File: src/rtl/saph_plr_sched.sv
// saph_plr_sched: valid/ready wrapper around a fixed-latency, non-stallable
// datapath. Issue strobes go out on pipe_en, a token shift register follows
// each item through the datapath, and results land in an output FIFO that is
// re-presented as a valid/ready stream. Credits (inflight + fill) keep the FIFO
// from overflowing, because the datapath itself can never be held.
module saph_plr_sched #(
  parameter int width   = 1,
  parameter int latency = 1,
  parameter int depth   = 4
) (
  input  logic                         clk,
  input  logic                         rst,
  input  logic                         flush,
  input  logic                         in_valid,
  output logic                         in_ready,
  input  logic [width-1:0]             in_data,
  output logic                         pipe_en,
  output logic [width-1:0]             pipe_d,
  input  logic [width-1:0]             pipe_q,
  output logic                         out_valid,
  input  logic                         out_ready,
  output logic [width-1:0]             out_data,
  output logic [$clog2(depth+1)-1:0]   inflight,
  output logic [$clog2(depth+1)-1:0]   fill
);

  localparam int cw = $clog2(depth + 1);
  localparam int pw = (depth > 1) ? $clog2(depth) : 1;
  localparam logic [cw:0]   creditLimit = (cw + 1)'(depth);
  localparam logic [pw-1:0] lastSlot    = pw'(depth - 1);
  localparam bit            hasPipe     = (latency != 0);

  logic              issue;
  logic              arrive;
  logic              capture;
  logic              pop;
  logic              tokenIn;
  logic              tokenOut;
  logic [cw:0]       committed;
  logic [width-1:0]  mem [depth];
  logic [pw-1:0]     wptr;
  logic [pw-1:0]     rptr;

  // Credits come from registered counts only, so out_ready never reaches
  // in_ready combinationally; the extra sum bit rules out overflow.
  assign committed = {1'b0, inflight} + {1'b0, fill};
  assign in_ready  = ~flush & (committed < creditLimit);
  // Nothing may issue while reset is held, even though in_ready reads 1.
  assign issue     = in_valid & in_ready & rst;
  assign pipe_en   = issue;
  assign pipe_d    = in_data;
  assign capture   = arrive & ~flush;
  assign pop       = out_valid & out_ready & ~flush;
  assign out_valid = (fill != '0);
  assign out_data  = mem[rptr];

  // A combinational datapath has no tokens in flight: inflight stays at 0.
  assign tokenIn  = issue & hasPipe;
  assign tokenOut = arrive & hasPipe;

  generate
    if (latency == 0) begin : gComb
      assign arrive = issue;
    end else begin : gPipe
      logic [latency-1:0] vld;

      // Token shift register marching in step with the datapath registers.
      always_ff @(posedge clk or negedge rst) begin
        if (!rst) begin
          vld <= '0;
        end else if (flush) begin
          vld <= '0;
        end else begin
          vld[0] <= issue;
          for (int i = 1; i < latency; i++) begin
            vld[i] <= vld[i-1];
          end
        end
      end

      assign arrive = vld[latency-1];
    end
  endgenerate

  // In-flight token count: issue and arrival in the same cycle cancel out.
  always_ff @(posedge clk or negedge rst) begin
    if (!rst) begin
      inflight <= '0;
    end else if (flush) begin
      inflight <= '0;
    end else if (tokenIn & ~tokenOut) begin
      inflight <= inflight + 1'b1;
    end else if (~tokenIn & tokenOut) begin
      inflight <= inflight - 1'b1;
    end
  end

  // FIFO occupancy: capture and pop in the same cycle cancel out.
  always_ff @(posedge clk or negedge rst) begin
    if (!rst) begin
      fill <= '0;
    end else if (flush) begin
      fill <= '0;
    end else if (capture & ~pop) begin
      fill <= fill + 1'b1;
    end else if (~capture & pop) begin
      fill <= fill - 1'b1;
    end
  end

  // FIFO storage and pointers; pointers wrap at depth so any depth works.
  always_ff @(posedge clk or negedge rst) begin
    if (!rst) begin
      wptr <= '0;
      rptr <= '0;
      for (int i = 0; i < depth; i++) begin
        mem[i] <= '0;
      end
    end else if (flush) begin
      wptr <= '0;
      rptr <= '0;
    end else begin
      if (capture) begin
        mem[wptr] <= pipe_q;
        wptr      <= (wptr == lastSlot) ? '0 : wptr + 1'b1;
      end
      if (pop) begin
        rptr <= (rptr == lastSlot) ? '0 : rptr + 1'b1;
      end
    end
  end

  // Credit accounting must keep both counters inside their physical range.
  always @(posedge clk) begin
    if (rst) begin
      assert (int'(fill) <= depth);
      assert (int'(inflight) <= latency);
    end
  end

endmodule
File: config.mk
export PLATFORM = asap7
export DESIGN_NAME = saph_plr_sched
export DESIGN_NICKNAME = d
export VERILOG_FILES = /design/src/rtl/saph_plr_sched.sv
export SDC_FILE = /design/constraint.sdc
export NUM_CORES = 1
export LEC_CHECK = 0
export CAP_MARGIN = 25
export CORE_UTILIZATION = 61
export CORNER = BC
export DETAILED_ROUTE_END_ITERATION = 10
export DONT_BUFFER_PORTS = 1
export PLACE_DENSITY = 0.79
export SETUP_SLACK_MARGIN = 40.0
export SYNTH_ARGS = -nofsm -noshare
export SYNTH_HDL_FRONTEND = slang
export SYNTH_SLANG_ARGS = --single-unit
File: constraint.sdc
# times in ps, capacitances in fF
create_clock -name clk -period 290 [get_ports clk]
set_clock_uncertainty 15 [all_clocks]
set_input_delay 43.5 -clock clk [delete_from_list [all_inputs] [get_ports clk]]
set_output_delay 43.5 -clock clk [all_outputs]
set_load 5 [all_outputs]
==> results.json, run 1 <==
{
  "synth_seq_cells": 15,
  "top_usage_layer": "M2",
  "p_clk_share_pct": 12.4,
  "synth_ff_type": "DFFASRHQNx1",
  "synth_adder_area_share_pct": 2.823,
  "nets": 145,
  "cp-end-kind": "register",
  "wl_m2_um": 93,
  "layout_min_cycle_time_ps": 245.6,
  "outcome": "finished, final reports clean",
  "power.leakage_nw": 8.281,
  "slew-limit-headroom_pct": 81.03,
  "m4_usage_pct": 2.230,
  "critPathRequiredTime_ps": 296,
  "grt_first_pass_wirelength_um": 453,
  "cts-root-buf": "BUFx2",
  "vias": 1125,
  "routedWlPerCell_um": 1.722,
  "yosys-top-cells-area": "DFFASRHQNx1 (39%), OR3x1 (6.7%), NAND2x1 (5.4%)",
  "power_switching_uw": 170.9,
  "ys_seq_area_share_pct": 39.31,
  "syn_inst": 109,
  "final_hold_viol_count": 0,
  "crit_arrival_ps": 252,
  "drc": 0,
  "die_h_um": 6.869,
  "htreeDepth": 1,
  "drt_wl_total_um": 291,
  "p_seq_share_pct": 29.5,
  "path_clk_slew_ps": 20,
  "antennaDiodeCount": 0,
  "rrSetupSlack_ps": 44,
  "routabilityCongestion": 0.5071,
  "yosysTopAreaCell": "DFFASRHQNx1",
  "grt_overflow": 0,
  "yosys.area_share.simple_pct": 27.72,
  "die_w_um": 6.869,
  "min_period_over_period_pct": 84.69,
  "vdd_drop_max_mv": 7.062,
  "via_per_inst": 6.657,
  "grt_util_all_layers_pct": 7.519,
  "async_flop_share_pct": 100.0,
  "layout-drive-gt1-share_pct": 24.44,
  "p_int_uw": 188.1,
  "clock_path_buffers": 2,
  "yosysWarningCount": 1,
  "start_kind": "register",
  "fmax_mhz": 4072,
  "p_sw_share_pct": 47.60,
  "cp_max_fo": 6,
  "crit_type": "reg -> reg",
  "yosysTopAreaCellShare_pct": 39.31,
  "yosys-top-cells-count": "INVx1 (16), DFFASRHQNx1 (15), OR3x1 (11), NAND2x1 (9), AO21x1 (8)",
  "worstReg2RegEnd": "inflight[1]",
  "cts-resized-gates": 0,
  "synth_compound_area_share_pct": 19.66,
  "route.m4.wl_um": 36,
  "antenna_left": 0,
  "synth_xor_area_share_pct": 2.218,
  "rsz0062_at_grt": "no",
  "worst_hold_path_type": "in -> reg",
  "drv_slew": 0,
  "io_buffer_count": 0,
  "p_comb_share_pct": 58.2,
  "power_density_nw_per_um2": 21060,
  "rows": 17,
  "first_pass_iters": 2,
  "worst_slew_pin_slew_ps": 60.71,
  "cap_violations": 0,
  "grtUsagem3_pct": 14.47,
  "setup_ws_ps": 44.40,
  "min_to": "inflight[1]",
  "die_area_um2": 47.18,
  "clock_sinks": 15,
  "final_util_pct": 77.26,
  "r2r_start": "inflight[0]",
  "fp.coreArea_um2": 22.06,
  "syn_avg_cell_area_um2": 0.1327,
  "yosysMostFrequentCell": "INVx1",
  "pre_cts_slack_ps": 38.65,
  "clk_latency_ps": 33,
  "setup_viol": 0,
  "synth_comb_area_leader": "simple AND/OR/NAND/NOR gates",
  "drt_iter0_drc": 34,
  "cts_made_buffers": 3,
  "m2_usage_pct": 16.30,
  "setup_tns_ps": 0,
  "ys_types": 28,
  "cts_tree": "done",
  "hold_path_depth": 2,
  "ff2ff_path_depth": 7,
  "dr_wl_m3_um": 145,
  "grt_pass1_vias": 997,
  "synth_area_um2": 14.46,
  "grt_max_degree": 17,
  "area_growth_pct": 17.85,
  "hold_start": "in_valid",
  "start_util_pct": 65.56,
  "ios": 18,
  "dp_hpwl_um": 203.3
}
flip-flops by register name, indices dropped and copies added, names as in the netlist:
| name | flops |
|---|---|
| fill | 3 |
| inflight | 3 |
| wptr | 2 |
| mem | 4 |
| rptr | 2 |
| arrive | 1 |
cells in the final DEF (no fill, tap or decap), drive strengths merged, types with 3 or more instances in the layout:
cell type / synthesis / routed
TIEHI: 1 / 15
AO21: 8 / 8
OR3: 11 / 11
AND4: 3 / 3
NAND2: 9 / 9
AND3: 5 / 5
OR4: 3 / 3
DFFASRHQN: 15 / 15
OA21: 6 / 6
BUF: 4 / 16
NOR2: 6 / 6
INV: 18 / 18
through the flow:
stage	instance area (um2)	instances	power [mW]	hold slack, ps
2_1_floorplan	15.08	123	0.2798	11.60
3_3_place_gp	16.02	156	0.2954	11.93
3_5_place_dp	16.02	156	0.2992	11.93
4_1_cts	16.78	166	0.3506	0.7369
5_1_grt	17.04	169	0.3681	1.593
6_report	17.04	169	0.3589	3.631
timing repair:
| item | 4_1_cts | 5_1_grt |
|---|---|---|
| setup buffers | 2 | 3 |
| endpoints found under the hold margin | 21 | 0 |
| setup endpoints to repair | 1 | 1 |
| pin swaps | 0 | 1 |
| hold buffers | 4 | 0 |
how the worst max path moves through the flow:
stage / start / endpoint / slack, ps
floorplan: fill[1] / inflight[1] / 43
global placement: inflight[1] / inflight[1] / 49
detailed placement: inflight[1] / inflight[1] / 39
CTS: inflight[0] / inflight[1] / 41
global route: inflight[0] / inflight[1] / 41
finish: inflight[0] / inflight[1] / 44
power by group through the flow:
| stage | combinational, mW | sequential [mW] | clock (mW) |
|---|---|---|---|
| after floorplan | 0.165 | 0.115 | 0 |
| after global placement | 0.185 | 0.110 | 0 |
| after detailed placement | 0.189 | 0.111 | 0 |
| after CTS | 0.200 | 0.106 | 0.0446 |
| after global routing | 0.215 | 0.107 | 0.0462 |
| final | 0.209 | 0.106 | 0.0444 |
layout make-up:
type,instances,area (um2)
clock buffers,4,0.2916
multi-input cells,71,7.582
inverters,18,0.8456
well taps,34,0.9914
tie cells,15,0.6561
fillers,121,5.016
repair buffers,12,0.9914
flip-flops and latches,15,5.686
metal layers:
metal / part of all wire, % / vias to the layer above
M4: 12 / 21
M1: - / 408
M3: 50 / 104
M7: 0 / -
M5: 5.5 / 0
M6: 0 / 0
M2: 32 / 592
logic make-up (layout without fill, tap and decap cells):
| kind of cell | count (synthesis) | count (layout) |
|---|---|---|
| AND/OR/NAND/NOR | 43 | 43 |
| other | 1 | 15 |
| AO/OA/AOI/OAI | 24 | 24 |
| buffers and inverters | 22 | 34 |
| adder cells (fa/ha/maj) | 2 | 2 |
| XOR/XNOR | 2 | 2 |
| flip-flops | 15 | 15 |
worst max-delay path, cell delays in order, from the launching register on:
cell and delay (ps):
DFFASRHQNx1 54, OAI22x1 12, AO211x2 24, OR3x1 26
FAx1 44, OR3x1 25, AO32x1 24, NAND3x1 9
Power figures use the tool's default switching activity.
==> inputs of run 2 (changes only) <==
- CORE_UTILIZATION: 61 -> 55
- PLACE_DENSITY: 0.79 -> 0.76
- clock period: 290 -> 215 ps (I/O delays scaled with it)
==> results.json, run 2 (same netlist as run 1, synthesis figures left out) <==
{
  "layout-drive-gt1-share_pct": 41.72,
  "final_hold_viol_count": 17,
  "cts-root-buf": "BUFx2",
  "violations": "negative hold slack, negative setup slack",
  "grt_overflow": 0,
  "ios": 18,
  "start_kind": "register",
  "dp_hpwl_um": 209.5,
  "fmax_mhz": 4250,
  "cap_violations": 0,
  "placedInstanceArea_um2": 17.29,
  "routedWlPerCell_um": 1.734,
  "worstReg2RegEnd": "inflight[1]",
  "clock_sinks": 15,
  "worst_slew_pin_slew_ps": 41.37,
  "grtUsagem3_pct": 15.72,
  "ff2ff_path_depth": 7,
  "grt_first_pass_wirelength_um": 515,
  "fp.coreArea_um2": 24.67,
  "die_h_um": 7.128,
  "rrSetupSlack_ps": -20,
  "drt_wl_total_um": 345,
  "min_period_over_period_pct": 109.4,
  "design_area_um2": 20.62,
  "final_cell_mix": "BUFx3 (17), DFFASRHQNx1 (15), TIEHIx1 (15), BUFx2 (15), INVx1 (12)",
  "layout_min_cycle_time_ps": 235.3,
  "r2r_start": "fill[1]",
  "routabilityCongestion": 0.5006,
  "cts_tree": "done",
  "die_area_um2": 50.81,
  "path_clk_slew_ps": 23,
  "power_density_nw_per_um2": 31170,
  "fillers": 109,
  "vias": 1264,
  "drv_slew": 0,
  "grt_max_degree": 20,
  "drt_iter0_drc": 5,
  "outcome": "complete, but fails checks",
  "setup_ws_ps": -20.28,
  "final_common_cell": "BUFx3",
  "pre_cts_slack_ps": -11.22,
  "die_w_um": 7.128,
  "cts_made_buffers": 3,
  "nets": 173,
  "first_pass_iters": 2,
  "largest-register": "mem",
  "m2_usage_pct": 18.17,
  "critPathRequiredTime_ps": 220,
  "area_growth_pct": 42.54,
  "grt_pass1_vias": 1087,
  "stdcell_count": 199,
  "slew-limit-headroom_pct": 87.07,
  "holdWs_ps": -37.24,
  "crit_type": "reg -> reg",
  "htreeDepth": 1,
  "reg_top3": "mem x4, fill x3, inflight x3",
  "final_util_pct": 83.57,
  "clock_path_buffers": 2,
  "rows": 18,
  "io_buffer_count": 0,
  "clk_latency_ps": 33,
  "m4_usage_pct": 2.978,
  "dp_cells": 171,
  "power.leakage_nw": 12.50,
  "rsz0062_at_grt": "yes",
  "start_util_pct": 58.63,
  "antenna_left": 0,
  "antennaDiodeCount": 0,
  "crit_arrival_ps": 241,
  "top_usage_layer": "M2",
  "drc": 0,
  "setup_tns_ps": -38.14,
  "grt_util_all_layers_pct": 7.912,
  "cp-end-kind": "register",
  "via_per_inst": 6.352,
  "vdd_drop_max_mv": 16.61,
  "setup_viol": 4,
  "largest_reg_flops": 4,
  "worst_hold_path_type": "in -> async",
  "cp_max_fo": 3
}
-- run 2: changes by cell type in the layout (fill, tap and decap cells not counted), moves of 2 or more --
| cell | delta |
|---|---|
| BUFx3 | +9 |
| BUFx6f | +9 |
| BUFx2 | +7 |
| INVx1 | -4 |
| INVx3 | +2 |
| INVx4 | +2 |
-- run 2: worst max-delay path by stage --
| stage | from | endpoint | depth (start not counted) |
|---|---|---|---|
| after CTS | fill[1] | inflight[1] | 7 |
| after global routing | fill[1] | inflight[1] | 7 |
| after detailed placement | inflight[1] | inflight[1] | 7 |
| after global placement | inflight[1] | inflight[1] | 7 |
| after floorplan | fill[1] | inflight[1] | 7 |
| final | fill[1] | inflight[1] | 7 |
-- run 2: layout make-up --
| cell class | count | area [um2] | area share [%] |
|---|---|---|---|
| multi-input cells | 71 | 7.771 | 37.69 |
| flip-flops and latches | 15 | 5.686 | 27.58 |
| repair buffers | 40 | 4.053 | 19.66 |
| inverters | 18 | 1.094 | 5.304 |
| well taps | 36 | 1.050 | 5.092 |
| tie cells | 15 | 0.6561 | 3.182 |
| clock buffers | 3 | 0.2187 | 1.061 |
| clock inverters | 1 | 0.08748 | 0.4243 |
-- run 2: power by group --
| group | leakage [nW] | internal [mW] | switching (mW) |
|---|---|---|---|
| Clock | 0.196 | 0.0220 | 0.0400 |
| Sequential | 1.63 | 0.117 | 0.0249 |
| Combinational | 10.7 | 0.227 | 0.213 |
-- run 2: stage by stage --
stage | hold WS (ps) | power [mW]
final | -37.24 | 0.6426
after global routing | -38.24 | 0.6591
after CTS | -36.81 | 0.6027
after detailed placement | 0.7379 | 0.4472
after global placement | 0.7233 | 0.4443
after floorplan | 0.3465 | 0.3792
-- run 2: repair_timing --
item                       CTS  global route
hold endpoints to repair    26            20
pin swaps                   14             3
hold buffers                 9             3
setup endpoints to repair   15            16
setup buffers                8             4
resized for setup           27            10
-- run 2: critical path, cell delays in order (launching register included) --
cell and delay, ps:
DFFASRHQNx1 52, OAI22x1 13, AO211x2 19, OR3x1 24, FAx1 40, OR3x1 24, AO32x1 24, NAND3x1 10
-- run 2: metal layers --
layer	wire length, um	vias up	part of all wire [%]
M1	-	464	-
M2	113	672	33
M3	165	112	48
M4	55	16	16
M5	11	0	3.2
M6	0	0	0
M7	0	-	0
